--- src/rtl/uart_pkg.sv ---
// Shared UART definitions: frame FSM states, default baud divisor and a
// counter-width helper.
package uart_pkg;

  typedef enum logic [1:0] {IDLE, START, DATA, STOP} uart_state_e;

  // 50 MHz / 115200 baud
  localparam int unsigned CLKS_PER_BIT_DEFAULT = 434;

  // Width needed to count 0..n-1, never narrower than one bit.
  function automatic int unsigned cnt_width(input int unsigned n);
    return (n > 1) ? $clog2(n) : 1;
  endfunction

endpackage

--- src/rtl/uart_tx_core_if.sv ---
// Upstream valid/ready byte stream feeding the UART transmitter.
interface uart_tx_core_if #(
  parameter int unsigned WIDTH = 8
) ();

  logic             up_valid;
  logic             up_ready;
  logic [WIDTH-1:0] up_data;

  modport master (output up_valid, output up_data, input up_ready);
  modport slave  (input up_valid, input up_data, output up_ready);

endinterface

--- src/rtl/uart_baud_tick.sv ---
// Baud divider: counts 0..CLKS_PER_BIT-1 while enabled and pulses tick on the
// last cycle of every serial bit.
module uart_baud_tick
  import uart_pkg::*;
#(
  parameter int unsigned CLKS_PER_BIT = CLKS_PER_BIT_DEFAULT
) (
  input  logic clk,
  input  logic arstn,
  input  logic clear,
  input  logic enable,
  output logic tick
);

  localparam int unsigned CntW = cnt_width(CLKS_PER_BIT);
  localparam logic [CntW-1:0] CntLast = CntW'(CLKS_PER_BIT - 1);

  logic [CntW-1:0] cnt_q, cnt_d;

  always_comb begin
    cnt_d = cnt_q;
    if (clear) begin
      cnt_d = '0;
    end else if (enable) begin
      cnt_d = (cnt_q == CntLast) ? '0 : cnt_q + CntW'(1);
    end
  end

  assign tick = enable && (cnt_q == CntLast);

  always_ff @(posedge clk or negedge arstn) begin
    if (!arstn) begin
      cnt_q <= '0;
    end else begin
      cnt_q <= cnt_d;
    end
  end

endmodule

--- src/rtl/uart_tx_core.sv ---
// UART transmitter: accepts one word per valid/ready handshake and shifts it
// out as start bit, LSB-first data bits and STOP_BITS stop bits.
module uart_tx_core
  import uart_pkg::*;
#(
  parameter int unsigned WIDTH        = 8,
  parameter int unsigned CLKS_PER_BIT = CLKS_PER_BIT_DEFAULT,
  parameter int unsigned STOP_BITS    = 1
) (
  input  logic           clk,
  input  logic           arstn,
  uart_tx_core_if.slave  up,
  output logic           tx,
  output logic           busy
);

  // One counter walks data bits, then is reused to count stop bits.
  localparam int unsigned BitW = cnt_width((WIDTH > STOP_BITS) ? WIDTH : STOP_BITS);
  localparam logic [BitW-1:0] BitLast  = BitW'(WIDTH - 1);
  localparam logic [BitW-1:0] StopLast = BitW'(STOP_BITS - 1);

  uart_state_e      state_q, state_d;
  logic [WIDTH-1:0] shift_q, shift_d;
  logic [BitW-1:0]  bit_q, bit_d;
  logic             tx_q, tx_d;
  logic             tick;
  logic             handshake;

  assign up.up_ready = (state_q == IDLE);
  assign busy        = (state_q != IDLE);
  assign handshake   = up.up_valid & up.up_ready;
  assign tx          = tx_q;

  uart_baud_tick #(
    .CLKS_PER_BIT(CLKS_PER_BIT)
  ) u_baud (
    .clk   (clk),
    .arstn (arstn),
    .clear (state_q == IDLE),
    .enable(state_q != IDLE),
    .tick  (tick)
  );

  always_comb begin
    state_d = state_q;
    shift_d = shift_q;
    bit_d   = bit_q;
    tx_d    = tx_q;
    unique case (state_q)
      IDLE: begin
        tx_d = 1'b1;
        if (handshake) begin
          state_d = START;
          shift_d = up.up_data;
          bit_d   = '0;
          tx_d    = 1'b0;
        end
      end
      START: begin
        if (tick) begin
          state_d = DATA;
          tx_d    = shift_q[0];
          shift_d = shift_q >> 1;
        end
      end
      DATA: begin
        if (tick) begin
          if (bit_q == BitLast) begin
            state_d = STOP;
            bit_d   = '0;
            tx_d    = 1'b1;
          end else begin
            bit_d   = bit_q + BitW'(1);
            tx_d    = shift_q[0];
            shift_d = shift_q >> 1;
          end
        end
      end
      STOP: begin
        if (tick) begin
          if (bit_q == StopLast) begin
            state_d = IDLE;
            bit_d   = '0;
          end else begin
            bit_d = bit_q + BitW'(1);
          end
        end
      end
      default: begin
        state_d = IDLE;
        tx_d    = 1'b1;
      end
    endcase
  end

  always_ff @(posedge clk or negedge arstn) begin
    if (!arstn) begin
      state_q <= IDLE;
      shift_q <= '0;
      bit_q   <= '0;
      tx_q    <= 1'b1;
    end else begin
      state_q <= state_d;
      shift_q <= shift_d;
      bit_q   <= bit_d;
      tx_q    <= tx_d;
    end
  end

endmodule

--- src/flat_wrapper.sv ---
// flat-port wrapper written by rule: the top's interface ports become plain ports
module uart_tx_core_flat import uart_pkg::*;
#(
  parameter int unsigned WIDTH        = 8,
  parameter int unsigned CLKS_PER_BIT = CLKS_PER_BIT_DEFAULT,
  parameter int unsigned STOP_BITS    = 1
)
  (clk, arstn, tx, busy, up_up_valid, up_up_data, up_up_ready);
  uart_tx_core_if #(.WIDTH(WIDTH)) up_i ();
  input  logic clk;
  input  logic arstn;
  output logic tx;
  output logic busy;
  input wire logic [$bits(up_i.up_valid)-1:0] up_up_valid;
  input wire logic [$bits(up_i.up_data)-1:0] up_up_data;
  output wire logic [$bits(up_i.up_ready)-1:0] up_up_ready;
  assign up_i.up_valid = up_up_valid;
  assign up_i.up_data = up_up_data;
  assign up_up_ready = up_i.up_ready;
  uart_tx_core #(.WIDTH(WIDTH), .CLKS_PER_BIT(CLKS_PER_BIT), .STOP_BITS(STOP_BITS)) u_core (.clk(clk), .arstn(arstn), .up(up_i), .tx(tx), .busy(busy));
endmodule
--- config.mk ---
export PLATFORM = asap7
export DESIGN_NAME = uart_tx_core_flat
export DESIGN_NICKNAME = d
export VERILOG_FILES = /design/src/rtl/uart_pkg.sv /design/src/rtl/uart_tx_core_if.sv /design/src/rtl/uart_baud_tick.sv /design/src/rtl/uart_tx_core.sv /design/src/flat_wrapper.sv
export SDC_FILE = /design/constraint.sdc
export NUM_CORES = 1
export LEC_CHECK = 0
export BUFFER_PORTS_ARGS = -buffer_cell BUFx2_ASAP7_75t_R
export CAP_MARGIN = 20
export CORE_ASPECT_RATIO = 0.5
export CORE_MARGIN = 1
export CORE_UTILIZATION = 30
export CORNER = BC
export DETAILED_ROUTE_END_ITERATION = 10
export GPL_TIMING_DRIVEN = 0
export PLACE_DENSITY = 0.49
export SYNTH_ARGS = -nofsm -noshare
export SYNTH_HDL_FRONTEND = slang
export SYNTH_HIERARCHICAL = 1
export SYNTH_MINIMUM_KEEP_SIZE = 0
export SYNTH_SLANG_ARGS = --single-unit
--- constraint.sdc ---
# times in ps, capacitances in fF
create_clock -name clk -period 600 [get_ports clk]
set_clock_uncertainty 5 [all_clocks]
set_input_delay 120 -clock clk [delete_from_list [all_inputs] [get_ports clk]]
set_output_delay 120 -clock clk [all_outputs]
set_load 1 [all_outputs]
Yosys cells after proc, flatten, opt, wreduce, memory -nomap -nowiden. Cells that the tools add are included.

Bits in registers: 23. Input port bits: 11. Output and inout port bits: 3. Logic and storage cells: 57.

$add $sub $neg: 2. Equality and inequality tests: 12. Muxes and demuxes: 26. Bitwise operators: 1. Reductions and logical operators: 11.

Operators by type and width (count): 8-bit 2-to-1 mux (4); 9-bit 2-to-1 mux (3); 8-bit one-hot mux with 3 select lines (1); 3-bit 2-to-1 mux (5); 2-bit 2-to-1 mux (6); 2-bit by 1-bit inequality test with 1-bit output (second input constant) (5); 9-bit by 1-bit adder with 9-bit output (second input constant) (1); 9-bit == test (second input constant) (1); 3-bit one-hot mux with 3 select lines (1); 2-bit one-hot mux with 4 select lines (1); 6-bit AND reduction (1); 3-bit nonzero test (2); 5-bit AND reduction (1); 2-bit == test (second input constant) (2); 1-bit 2-to-1 mux (4); 2-bit inequality test (second input constant) (2); 4-bit AND reduction (1); 2-bit nonzero test (2); 3-bit by 1-bit adder with 3-bit output (second input constant) (1); 3-bit == test (second input constant) (1); 3-bit zero test (1); 1-bit one-hot mux with 3 select lines (1); 3-bit AND reduction (1); 2-bit by 1-bit == test with 1-bit output (second input constant) (1); 3 further kinds (3).

Longest topological paths before layout. Gate-level depths: netlist (run 1).

Depth in word-level cells: 4. Gate-level depth with buffers: 10.

Cells and area by module. The synthesis (run 1) kept the hierarchy.

By module, submodules not included: uart_tx_core (times used 1, cells an instance 101, area an instance 13.370 um^2, sequential area each 5.307 um^2); uart_baud_tick (times used 1, cells an instance 47, area an instance 7.028 um^2, sequential area each 3.412 um^2).

Worst setup path before layout (run 1). OpenSTA, ideal clock, no wires.

Path type: reg-to-reg. Start: reg u_core.state_q[1]. End: reg u_core.shift_q[0]. Setup time: 14.7 ps. Arrival time: 260.2 ps. Slack: 320.1 ps. Stages on the path, launching flop included: 11. Cell sequence: DFFASRHQNx1 -> BUFx6f -> AND2x2 -> INVx2 -> AND5x1 -> AND2x2 -> INVx2 -> OA211x2 -> BUFx3 -> NOR3x2 -> OA21x2.

Cells in the longest elaborated chain, start to end: 4. Elaborated cells between the ends (all ways): 13. Classes of those cells: 6 x eq/ne; 1 x mux; 1 x bitwise; 5 x reduce/logical.

RTL lines: start: declaration (line uart_tx_core.sv:22) `uart_state_e state_q, state_d;`; start signal: assignment (line uart_tx_core.sv:103) `state_q <= state_d;`; 2-bit zero test (*) (line uart_tx_core.sv:29) `assign up.up_ready = (state_q == IDLE);`; net up_up_ready (line flat_wrapper.sv:16) `output wire logic [$bits(up_i.up_ready)-1:0] up_up_ready;`; 1-bit bitwise AND (line uart_tx_core.sv:31) `assign handshake = up.up_valid & up.up_ready;`; 2-bit inequality test (no line); 5-bit AND reduction (no line); end signal: assignment (line uart_tx_core.sv:104) `shift_q <= shift_d;`; end: declaration (line uart_tx_core.sv:23) `logic [WIDTH-1:0] shift_q, shift_d;`.

The timed path passes the listed nets; every way through them passes the cells marked *. A chain may end at the register's enable or synchronous reset.

Final worst setup path (run 1).
Start: reg u_core.state_q[1]. End: out busy.

Cells in the longest elaborated chain, start to end: 1.

RTL lines: 2-bit nonzero test (line uart_tx_core.sv:30) `assign busy = (state_q != IDLE);`; end: declaration (line flat_wrapper.sv:13) `output logic busy;`.

Every way passes these cells.

==> results of run 1 <==
critical path, delay by kind of cell (launching register included):
| family | cells | cell delay, ps |
|---|---|---|
| buffers and inverters | 3 | 59 |
| DFF | 1 | 58 |
| and+or+nand+nor | 1 | 27 |
synthesized netlist by cell type:
cell | number | share of area
TIEHIx1 | 2 | 0.0043
AOI21x1 | 2 | 0.011
DFFASRHQNx1 | 23 | 0.43
AND5x1 | 1 | 0.0057
OR5x1 | 8 | 0.046
OAI21x1 | 6 | 0.034
BUFx6f | 2 | 0.014
AOI22x1 | 1 | 0.0071
OR3x2 | 1 | 0.0050
AND4x1 | 3 | 0.015
XNOR2x1 | 3 | 0.026
NOR3x2 | 1 | 0.014
BUFx3 | 3 | 0.013
AND3x2 | 1 | 0.0050
OR4x1 | 4 | 0.020
OR2x2 | 1 | 0.0043
NAND2x1 | 5 | 0.021
OA211x2 | 3 | 0.017
OR3x1 | 6 | 0.026
AO21x1 | 6 | 0.026
AO22x1 | 1 | 0.0064
XOR2x2 | 2 | 0.016
INVx2 | 2 | 0.0057
INVx1 | 20 | 0.043
AND3x1 | 6 | 0.026
OA21x2 | 9 | 0.045
AND2x2 | 11 | 0.047
AOI211x1 | 1 | 0.0086
NOR2x1 | 14 | 0.060
state kept, by name, indices dropped and copies added, names as in the netlist:
| register | count |
|---|---|
| u_core/state_q | 2 |
| u_core/shift_q | 8 |
| u_core/tx | 1 |
| u_core/bit_q | 3 |
| u_core/u_baud/cnt_q | 9 |
power by group through the flow:
| stage | combinational [mW] | clock [mW] | sequential [mW] |
|---|---|---|---|
| after global routing | 0.00475 | 0.0350 | 0.0351 |
| after detailed placement | 0.00444 | 0 | 0.0362 |
| after global placement | 0.00441 | 0 | 0.0362 |
| final | 0.00439 | 0.0325 | 0.0351 |
| after CTS | 0.00445 | 0.0334 | 0.0351 |
| after floorplan | 0.00161 | 0 | 0.0362 |
per-layer routing:
layer  wire length (um)  vias to the layer above  global-route usage
M1                    -                      553                   -
M2                  170                      809               0.112
M3                  175                       37              0.0902
M4                   18                        9              0.0133
M5                   10                        0              0.0108
M6                    0                        0                   0
M7                    0                        -                   0
layout make-up:
type,count,area share
buffer,5,0.0232
clock buffer,4,0.0159
inverter,22,0.0415
multi-input combinational,96,0.421
sequential,23,0.365
tap,42,0.0513
tie,23,0.0422
timing repair buffer,13,0.0397
logic make-up after synthesis:
| kind of cell | count (synthesis) |
|---|---|
| other cells | 2 |
| compound gates | 29 |
| xor+xnor | 5 |
| flops | 23 |
| simple gates | 62 |
| buf+inv | 27 |
path summary, 6_finish.rpt:
path / cells after the start / endpoint / slack [ps]
worst max-delay path: 4 / busy / 287
worst min register to register: 1 / u_core/tx / 34
worst min-delay path: 1 / u_core/tx / 34
worst max register to register: 10 / u_core/shift_q[6] / 293
max in group asynchronous: 1 / u_core/tx / 472
min in group asynchronous: 1 / u_core/shift_q[0] / 84
through the flow:
stage / power, mW / std cells / area (um^2) / setup slack (ps)
after floorplan: 0.0379 / 169 / 21.3 / 320
after global placement: 0.0407 / 224 / 23.5 / 295
after detailed placement: 0.0407 / 224 / 23.5 / 296
after CTS: 0.0729 / 228 / 23.9 / 285
after global routing: 0.0748 / 228 / 23.9 / 279
final: 0.0720 / 228 / 23.9 / 287
==> summary.md, run 1 <==
| Metric | Value |
|---|---|
| Status | complete, no violations |
| Drt pass-1 iters | 2 |
| Final wirelength | 373 um |
| Post-synthesis xor/xnor area fraction | 0.0415 |
| GRT Total Usage | 0.0463 |
| Simple-gate share of the synthesized area | 0.295 |
| Crit path launch type | flip-flop |
| Clk Latency, worst-skew pair | 40 ps |
| Area grow syn2layout | 17.0% |
| Worst-path clk slew | 20 ps |
| Core ar. | 65.8 um^2 |
| Syn Std Cell Area | 20.4 um^2 |
| Register area share after synthesis | 0.427 |
| PwrDens | 3020 nW/um^2 |
| Setup violators final | 0 |
| Largest net degree at the start of global routing | 24 |
| Die X | 13.7 um |
| CP startpoint | u_core/state_q[1] |
| DP Wirelength | 263 um |
| Clock power share | 0.451 |
| Post-synth cell types | 29 |
| Final Max Slew Viols | 0 |
| Tcrit/Tclk final | 0.522 |
| Final GP Congestion | 0.511 |
| DR WL/cell | 1.64 um |
| Share of cells above drive strength 1 | 0.285 |
| CP Capture Type | output port |
| Post-synthesis adder-cell area fraction | 0 |
| CTS tree | built |
| First-pass GRT wire length | 628 um |
| Crit-path cells | BUFx6f -> AND2x2 -> INVx2 -> BUFx2 |
| 1st-iter DRT viols | 29 |
| Setup Fix Bufs, Post-CTS | 0 |
| Clk buf depth | 2 |
| Comb pwr share | 0.061 |
| Initial Utilization | 0.310 |
| DR vias/cell | 6.18 |
| Fillers | 340 |
| Nets@finish | 198 |
| # diodes | 0 |
| Actual slew at the worst max-slew pin | 76.6 ps |
| I/O pin cnt | 14 |
| DIE AREA | 107 um^2 |
| H-tree depth | 1 |
| Setup Crit Path Kind | reg -> out |
| Min-Delay Path Class | reg -> reg |
| Leakage | 13.0 nW |
| CP max-delay cell | DFFASRHQNx1 |
| Req. time, crit path | 475 ps |
| Max Cap Viol | 0 |
| Antenna-violating nets left | 0 |
| Sink Count | 23 |
| Row count | 21 |
| Critical Path AT | 188 ps |
| Mapped Cells | 148 |
| FF+latch count, synth | 23 |
| RSZ-0062 raised after global routing | no |
| TritonCTS buffer count | 3 |
| Final Hold Viols | 0 |
| Sequential power share | 0.488 |
| Fin Setup TNS | 0 ps |
| Syn_area_per_cell | 0.138 um^2 |
| Reg2reg start | u_core/state_q[1] |
| Commonest non-fill, non-tap cells in the layout | 23 x DFFASRHQNx1, 23 x TIEHIx1, 20 x INVx1 |
| Crit path max fanout | 10 |
| Slew HR | 0.761 |
| CP peak stage delay | 58 ps |
| Synth warn | 34 |
| Multi-input logic area | 10.0 um^2 |
| Vias in the first global route | 1356 |
| Sw frac | 0.297 |
| VDD IR max | 0.00119 V |
| Quantity of hold-fixing buffers added after cts | 0 |
| GRT overflow | 0 |
| Hold Startpoint | u_core/tx |
| Utilization of the core after routing | 0.363 |
| DRC viols | 0 |
| Register area | 8.72 um^2 |
| Via count | 1408 |
| Compound-Gate Fraction of Synth Area | 0.156 |
| WHS | 33.7 ps |
| Post-CTS sizing | 0 |
| Die Height | 7.83 um |
| Root Driver | BUFx4 |
| Max Freq | 3190 MHz |
| Largest family of logic cells by synthesized area | simple AND/OR/NAND/NOR gates |
| Sw Pwr | 0.0214 mW |
| # port buffers | 13 |
| Int Pwr | 0.0506 mW |
| Final min period | 313 ps |
No activity file was read; power rests on OpenSTA's default activity.
==> run 2: changes to the inputs <==
- PLACE_DENSITY: 0.49 -> 0.51
- clock period: 600 -> 280 ps (I/O delays scaled with it)
==> run 2 against run 1 <==
Sequential share of layout area fell by 1.0 points. Sequential power grew 110%. Sequential cell count stayed put. Global-route usage hardly changed. Setup slack got worse by 280 ps. Worst hold slack got worse by 14 ps. Clock-buffer cell count did not move.
==> summary.md, run 2 (same netlist as run 1, synthesis figures left out) <==
| Metric | Value |
|---|---|
| Status | complete, no violations |
| PwrDens | 7100 nW/um^2 |
| Actual slew at the worst max-slew pin | 79.7 ps |
| Root Driver | BUFx4 |
| First-pass GRT wire length | 633 um |
| Most flop-heavy register | u_core/u_baud/cnt_q |
| Utilization of the core after routing | 0.373 |
| DIE AREA | 107 um^2 |
| Crit path launch type | flip-flop |
| Routed M4 length | 14 um |
| Req. time, crit path | 301 ps |
| Area grow syn2layout | 20.4% |
| Final wirelength | 373 um |
| Initial Utilization | 0.310 |
| Nets@finish | 202 |
| Largest net degree at the start of global routing | 24 |
| Die Height | 7.83 um |
| Via count | 1442 |
| WHS | 19.3 ps |
| Die X | 13.7 um |
| Biggest regs | u_core/u_baud/cnt_q: 9 flops, u_core/shift_q: 8 flops, u_core/bit_q: 3 flops |
| M3 Routed Length | 172 um |
| Row count | 21 |
| # diodes | 0 |
| Leakage | 14.0 nW |
| H-tree depth | 1 |
| GRT overflow | 0 |
| 1st-iter DRT viols | 31 |
| Drt pass-1 iters | 2 |
| Setup violators final | 0 |
| # port buffers | 13 |
| GRT Total Usage | 0.0465 |
| DR top layer | M5 |
| Crit path max fanout | 10 |
| VDD IR max | 0.00265 V |
| Critical Path AT | 294 ps |
| Clk Latency, worst-skew pair | 40 ps |
| Tcrit/Tclk final | 0.972 |
| Share of cells above drive strength 1 | 0.300 |
| DP Wirelength | 264 um |
| Core ar. | 65.8 um^2 |
| Vias in the first global route | 1367 |
| Quantity of hold-fixing buffers added after cts | 0 |
| Max reg flops | 9 |
| Worst-path clk slew | 20 ps |
| Slew HR | 0.751 |
| CTS tree | built |
| DR WL/cell | 1.61 um |
| Sink Count | 23 |
| Setup Crit Path Kind | reg -> reg |
| Max Freq | 3670 MHz |
| Fin Setup TNS | 0 ps |
| Wire length on M2 | 175 um |
| CP Capture Type | flip-flop |
| I/O pin cnt | 14 |
| Final Hold Viols | 0 |
| DRC viols | 0 |
| TritonCTS buffer count | 3 |
| Final GP Congestion | 0.508 |
| Max Cap Viol | 0 |
| Min-Delay Path Class | in -> async |
| Final Max Slew Viols | 0 |
| RSZ-0062 raised after global routing | no |
| Antenna-violating nets left | 0 |
| Commonest non-fill, non-tap cells in the layout | 23 x DFFASRHQNx1, 23 x TIEHIx1, 20 x INVx1 |
| Clk buf depth | 2 |
| Final min period | 272 ps |
| DR vias/cell | 6.22 |
## run 2: cell types whose count changed in the layout (fill, tap and decap cells not counted)
cell,delta
BUFx3,+3
AND2x2,-2
AND2x4,+2
BUFx12,+1
BUFx2,-1
BUFx6f,+1
INVx2,-1
INVx3,+1
## run 2: where the power goes
part | switching [mW] | leakage (nW) | internal, mW | total, mW
Combinational | 0.00686 | 11.1 | 0.00264 | 0.00951
Sequential | 0 | 2.45 | 0.0752 | 0.0752
Clock | 0.0397 | 0.457 | 0.0499 | 0.0896
## run 2: final timing paths
| path | cells after the start | slack [ps] | end | startpoint |
|---|---|---|---|---|
| max | 10 | 8 | u_core/shift_q[7] | u_core/state_q[1] |
| max reg2reg | 10 | 8 | u_core/shift_q[7] | u_core/state_q[1] |
| min | 1 | 19 | u_core/shift_q[0] | arstn |
| min reg2reg | 1 | 34 | u_core/tx | u_core/tx |
| max in group asynchronous | 1 | 216 | u_core/tx | arstn |
| min in group clk | 1 | 34 | u_core/tx | u_core/tx |
## run 2: per-layer routing
metal | vias up | track usage
M5 | 0 | 0.0116
M4 | 9 | 0.0137
M7 | - | 0
M6 | 0 | 0
M3 | 37 | 0.0909
M1 | 561 | -
M2 | 835 | 0.111
## run 2: cell type report
| cell class | instances | area, um^2 |
|---|---|---|
| multi-input cells | 96 | 10.2 |
| plain buffers | 5 | 0.612 |
| repair buffers | 17 | 1.30 |
| well taps | 42 | 1.22 |
| fillers | 348 | 41.3 |
| inverters | 22 | 1.01 |
| clock buffers | 4 | 0.539 |
| flip-flops and latches | 23 | 8.72 |
| tie cells | 23 | 1.01 |
## run 2: repair_timing
item / 4_1_cts / 5_1_grt
pin swaps: 1 / 0
setup buffers: 3 / 1
endpoints found under the setup margin: 9 / 8
gates resized for setup: 3 / 1
## run 2: through the flow
stage | setup slack (ps) | power [mW] | std cells | cell area (um^2)
after global routing | 1.34 | 0.181 | 232 | 24.6
final | 7.85 | 0.174 | 232 | 24.6
after detailed placement | -22.8 | 0.0872 | 224 | 23.5
after floorplan | 0.0892 | 0.0811 | 169 | 21.3
after global placement | -24.2 | 0.0871 | 224 | 23.5
after CTS | 2.58 | 0.178 | 231 | 24.4
## run 2: critical path, cell delays in order, from the launching register on
cell         delay, ps
DFFASRHQNx1         48
BUFx6f              20
AND2x4              20
INVx3               12
AND5x1              35
AND2x4              19
INVx2               11
OA211x2             24
BUFx3               20
OR4x1               31
OAI21x1              7
==> run 3: changes to the inputs <==
- PLACE_DENSITY: 0.51 -> 0.49
- SYNTH_HIERARCHICAL: 1 -> not set
- SYNTH_MINIMUM_KEEP_SIZE: 0 -> not set
- clock period: 280 -> 330 ps (I/O delays scaled with it)
==> run 3 against run 2 <==
Global-route usage decreased by 0.29 points. Design area decreased by 4.1%. Critical path depth decreased by 7. Non-clock buffer count decreased by 3. Cell count decreased by 3.9%. Largest power group is now combinational logic. Critical endpoint is now up_up_ready.
==> summary.md, run 3 <==
| Metric | Value |
|---|---|
| Vias in the first global route | 1314 |
| Synth top area cells | DFFASRHQNx1 43%, NAND2x1 7.0%, OA21x2 6.1% |
| Final wirelength | 350 um |
| M4 global-route usage | 0.0134 |
| Min-Delay Path Class | in -> async |
| Comb pwr share | 0.482 |
| Mapped Cells | 142 |
| Final Max Slew Viols | 0 |
| Critical Path AT | 156 ps |
| Routed M4 length | 17 um |
| WHS | 30.4 ps |
| Most frequent cell after synthesis | DFFASRHQNx1 |
| Max reg flops | 9 |
| Status | complete, no violations |
| Max Freq | 4420 MHz |
| Register area share after synthesis | 0.435 |
| RSZ-0062 raised after global routing | no |
| Setup violators final | 0 |
| CP Capture Type | output port |
| Sink Count | 23 |
| 1st-iter DRT viols | 35 |
| Syn Std Cell Area | 20.0 um^2 |
| Req. time, crit path | 259 ps |
| Crit path max fanout | 8 |
| Most flop-heavy register | u_core.u_baud.cnt_q |
| Setup Crit Path Kind | reg -> out |
| Initial Utilization | 0.307 |
| Tcrit/Tclk final | 0.686 |
| H-tree depth | 1 |
| Final min period | 226 ps |
| Quantity of hold-fixing buffers added after cts | 0 |
| DR vias/cell | 6.23 |
| VDD IR max | 0.00265 V |
| Share of cells above drive strength 1 | 0.337 |
| Syn_area_per_cell | 0.141 um^2 |
| Post-CTS sizing | 0 |
| M3 usage | 0.0896 |
| CTS tree | built |
| Int Pwr | 0.250 mW |
| FF+latch count, synth | 23 |
| DIE AREA | 105 um^2 |
| Nets@finish | 193 |
| Actual slew at the worst max-slew pin | 79.7 ps |
| Synth cell count leaders | 23 x DFFASRHQNx1, 16 x NAND2x1, 15 x INVx1 |
| Global routing's busiest layer | M2 |
| Root Driver | BUFx4 |
| DRC viols | 0 |
| Synth warn | 1 |
| Yosys top cell area share | 0.435 |
| GRT Total Usage | 0.0435 |
| Core ar. | 65.2 um^2 |
| First-pass GRT wire length | 586 um |
| Post-synth top area cell | DFFASRHQNx1 |
| Fin Setup TNS | 0 ps |
| Slew HR | 0.751 |
| Antenna-violating nets left | 0 |
| Sequential power share | 0.371 |
| DR WL/cell | 1.57 um |
| Post-synth cell types | 31 |
| # port buffers | 13 |
| I/O pin cnt | 14 |
| # diodes | 0 |
| PwrDens | 16800 nW/um^2 |
| Max Cap Viol | 0 |
| Sw Pwr | 0.146 mW |
| Wire length on M2 | 157 um |
| Dominant synthesized flop cell | DFFASRHQNx1 |
| Final Hold Viols | 0 |
| DP Wirelength | 255 um |
| GRT overflow | 0 |
| M3 Routed Length | 166 um |
| Biggest regs | u_core.u_baud.cnt_q: 9 flops, u_core.shift_q: 8 flops, u_core.bit_q: 3 flops |
| Die Height | 7.78 um |
| Clk buf depth | 2 |
| Drt pass-1 iters | 3 |
| Fillers | 330 |
| Worst-path clk slew | 18 ps |
| Via count | 1390 |
| Largest net degree at the start of global routing | 24 |
| Clk Latency, worst-skew pair | 39 ps |
| Die X | 13.6 um |
| Routing usage on M2 | 0.0974 |
| Commonest non-fill, non-tap cells in the layout | 23 x DFFASRHQNx1, 23 x TIEHIx1, 16 x NAND2x1 |
| TritonCTS buffer count | 3 |
| Clock power share | 0.147 |
| Area grow syn2layout | 17.5% |
| Crit path launch type | flip-flop |
| Setup Fix Bufs, Post-CTS | 0 |
| Leakage | 11.8 nW |
| Row count | 21 |
| Ys async rst share | 1.00 |
| Final GP Congestion | 0.501 |
| Sw frac | 0.369 |
[run 3: worst paths after layout]
| path | endpoint | from | cells past startpoint | slack, ps |
|---|---|---|---|---|
| hold reg to reg | u_core.tx | u_core.tx | 3 | 42 |
| setup reg to reg | u_core.shift_q[1] | u_core.u_baud.cnt_q[0] | 7 | 112 |
| hold / removal | u_core.u_baud.cnt_q[0] | arstn | 1 | 30 |
| min in group clk | u_core.shift_q[7] | up_up_data[7] | 3 | 42 |
| setup / recovery | up_up_ready | u_core.state_q[0] | 3 | 104 |
| max in group asynchronous | u_core.tx | arstn | 1 | 252 |
[run 3: layout make-up]
type	instances	area, um^2	share of cell area
Buffer	6	0.860	0.0365
Clock buffer	4	0.379	0.0161
Inverter	15	0.656	0.0278
Multi-Input combinational cell	97	9.77	0.415
Sequential cell	23	8.72	0.370
Tap cell	42	1.22	0.0520
Tie cell	23	1.01	0.0427
Timing Repair Buffer	13	0.948	0.0402
[run 3: per-layer routing]
layer,up-vias,part of all wire
M4,10,0.049
M2,783,0.45
M7,-,0
M1,545,-
M3,52,0.47
M5,0,0.026
M6,0,0
[run 3: through the flow]
stage	utilization	instances	total power [mW]	setup slack, ps	cell area (um^2)
detailed placement	0.355	219	0.342	115	23.2
CTS	0.361	223	0.400	102	23.6
finish	0.361	223	0.397	104	23.6
global placement	0.355	219	0.341	115	23.2
global route	0.361	223	0.412	97.4	23.6
floorplan	-	164	0.313	126	21.0
[run 3: power by group through the flow]
stage / sequential [mW] / combinational (mW) / clock, mW
after floorplan: 0.147 / 0.165 / 0
after global routing: 0.149 / 0.200 / 0.0628
final: 0.147 / 0.191 / 0.0582
after CTS: 0.148 / 0.192 / 0.0599
after global placement: 0.150 / 0.191 / 0
after detailed placement: 0.150 / 0.191 / 0
[run 3: cells by family after synthesis]
family,share of synthesized area
AND/OR/NAND/NOR,0.305
AO/OA/AOI/OAI,0.167
flip-flops,0.435
buffers and inverters,0.0756
XOR/XNOR,0.0160
other,0.00218
[run 3: worst max-delay path: stages (launching register included)]
cell and delay, ps:
DFFASRHQNx1 50, NAND2x1 30, INVx1 16, BUFx2 18
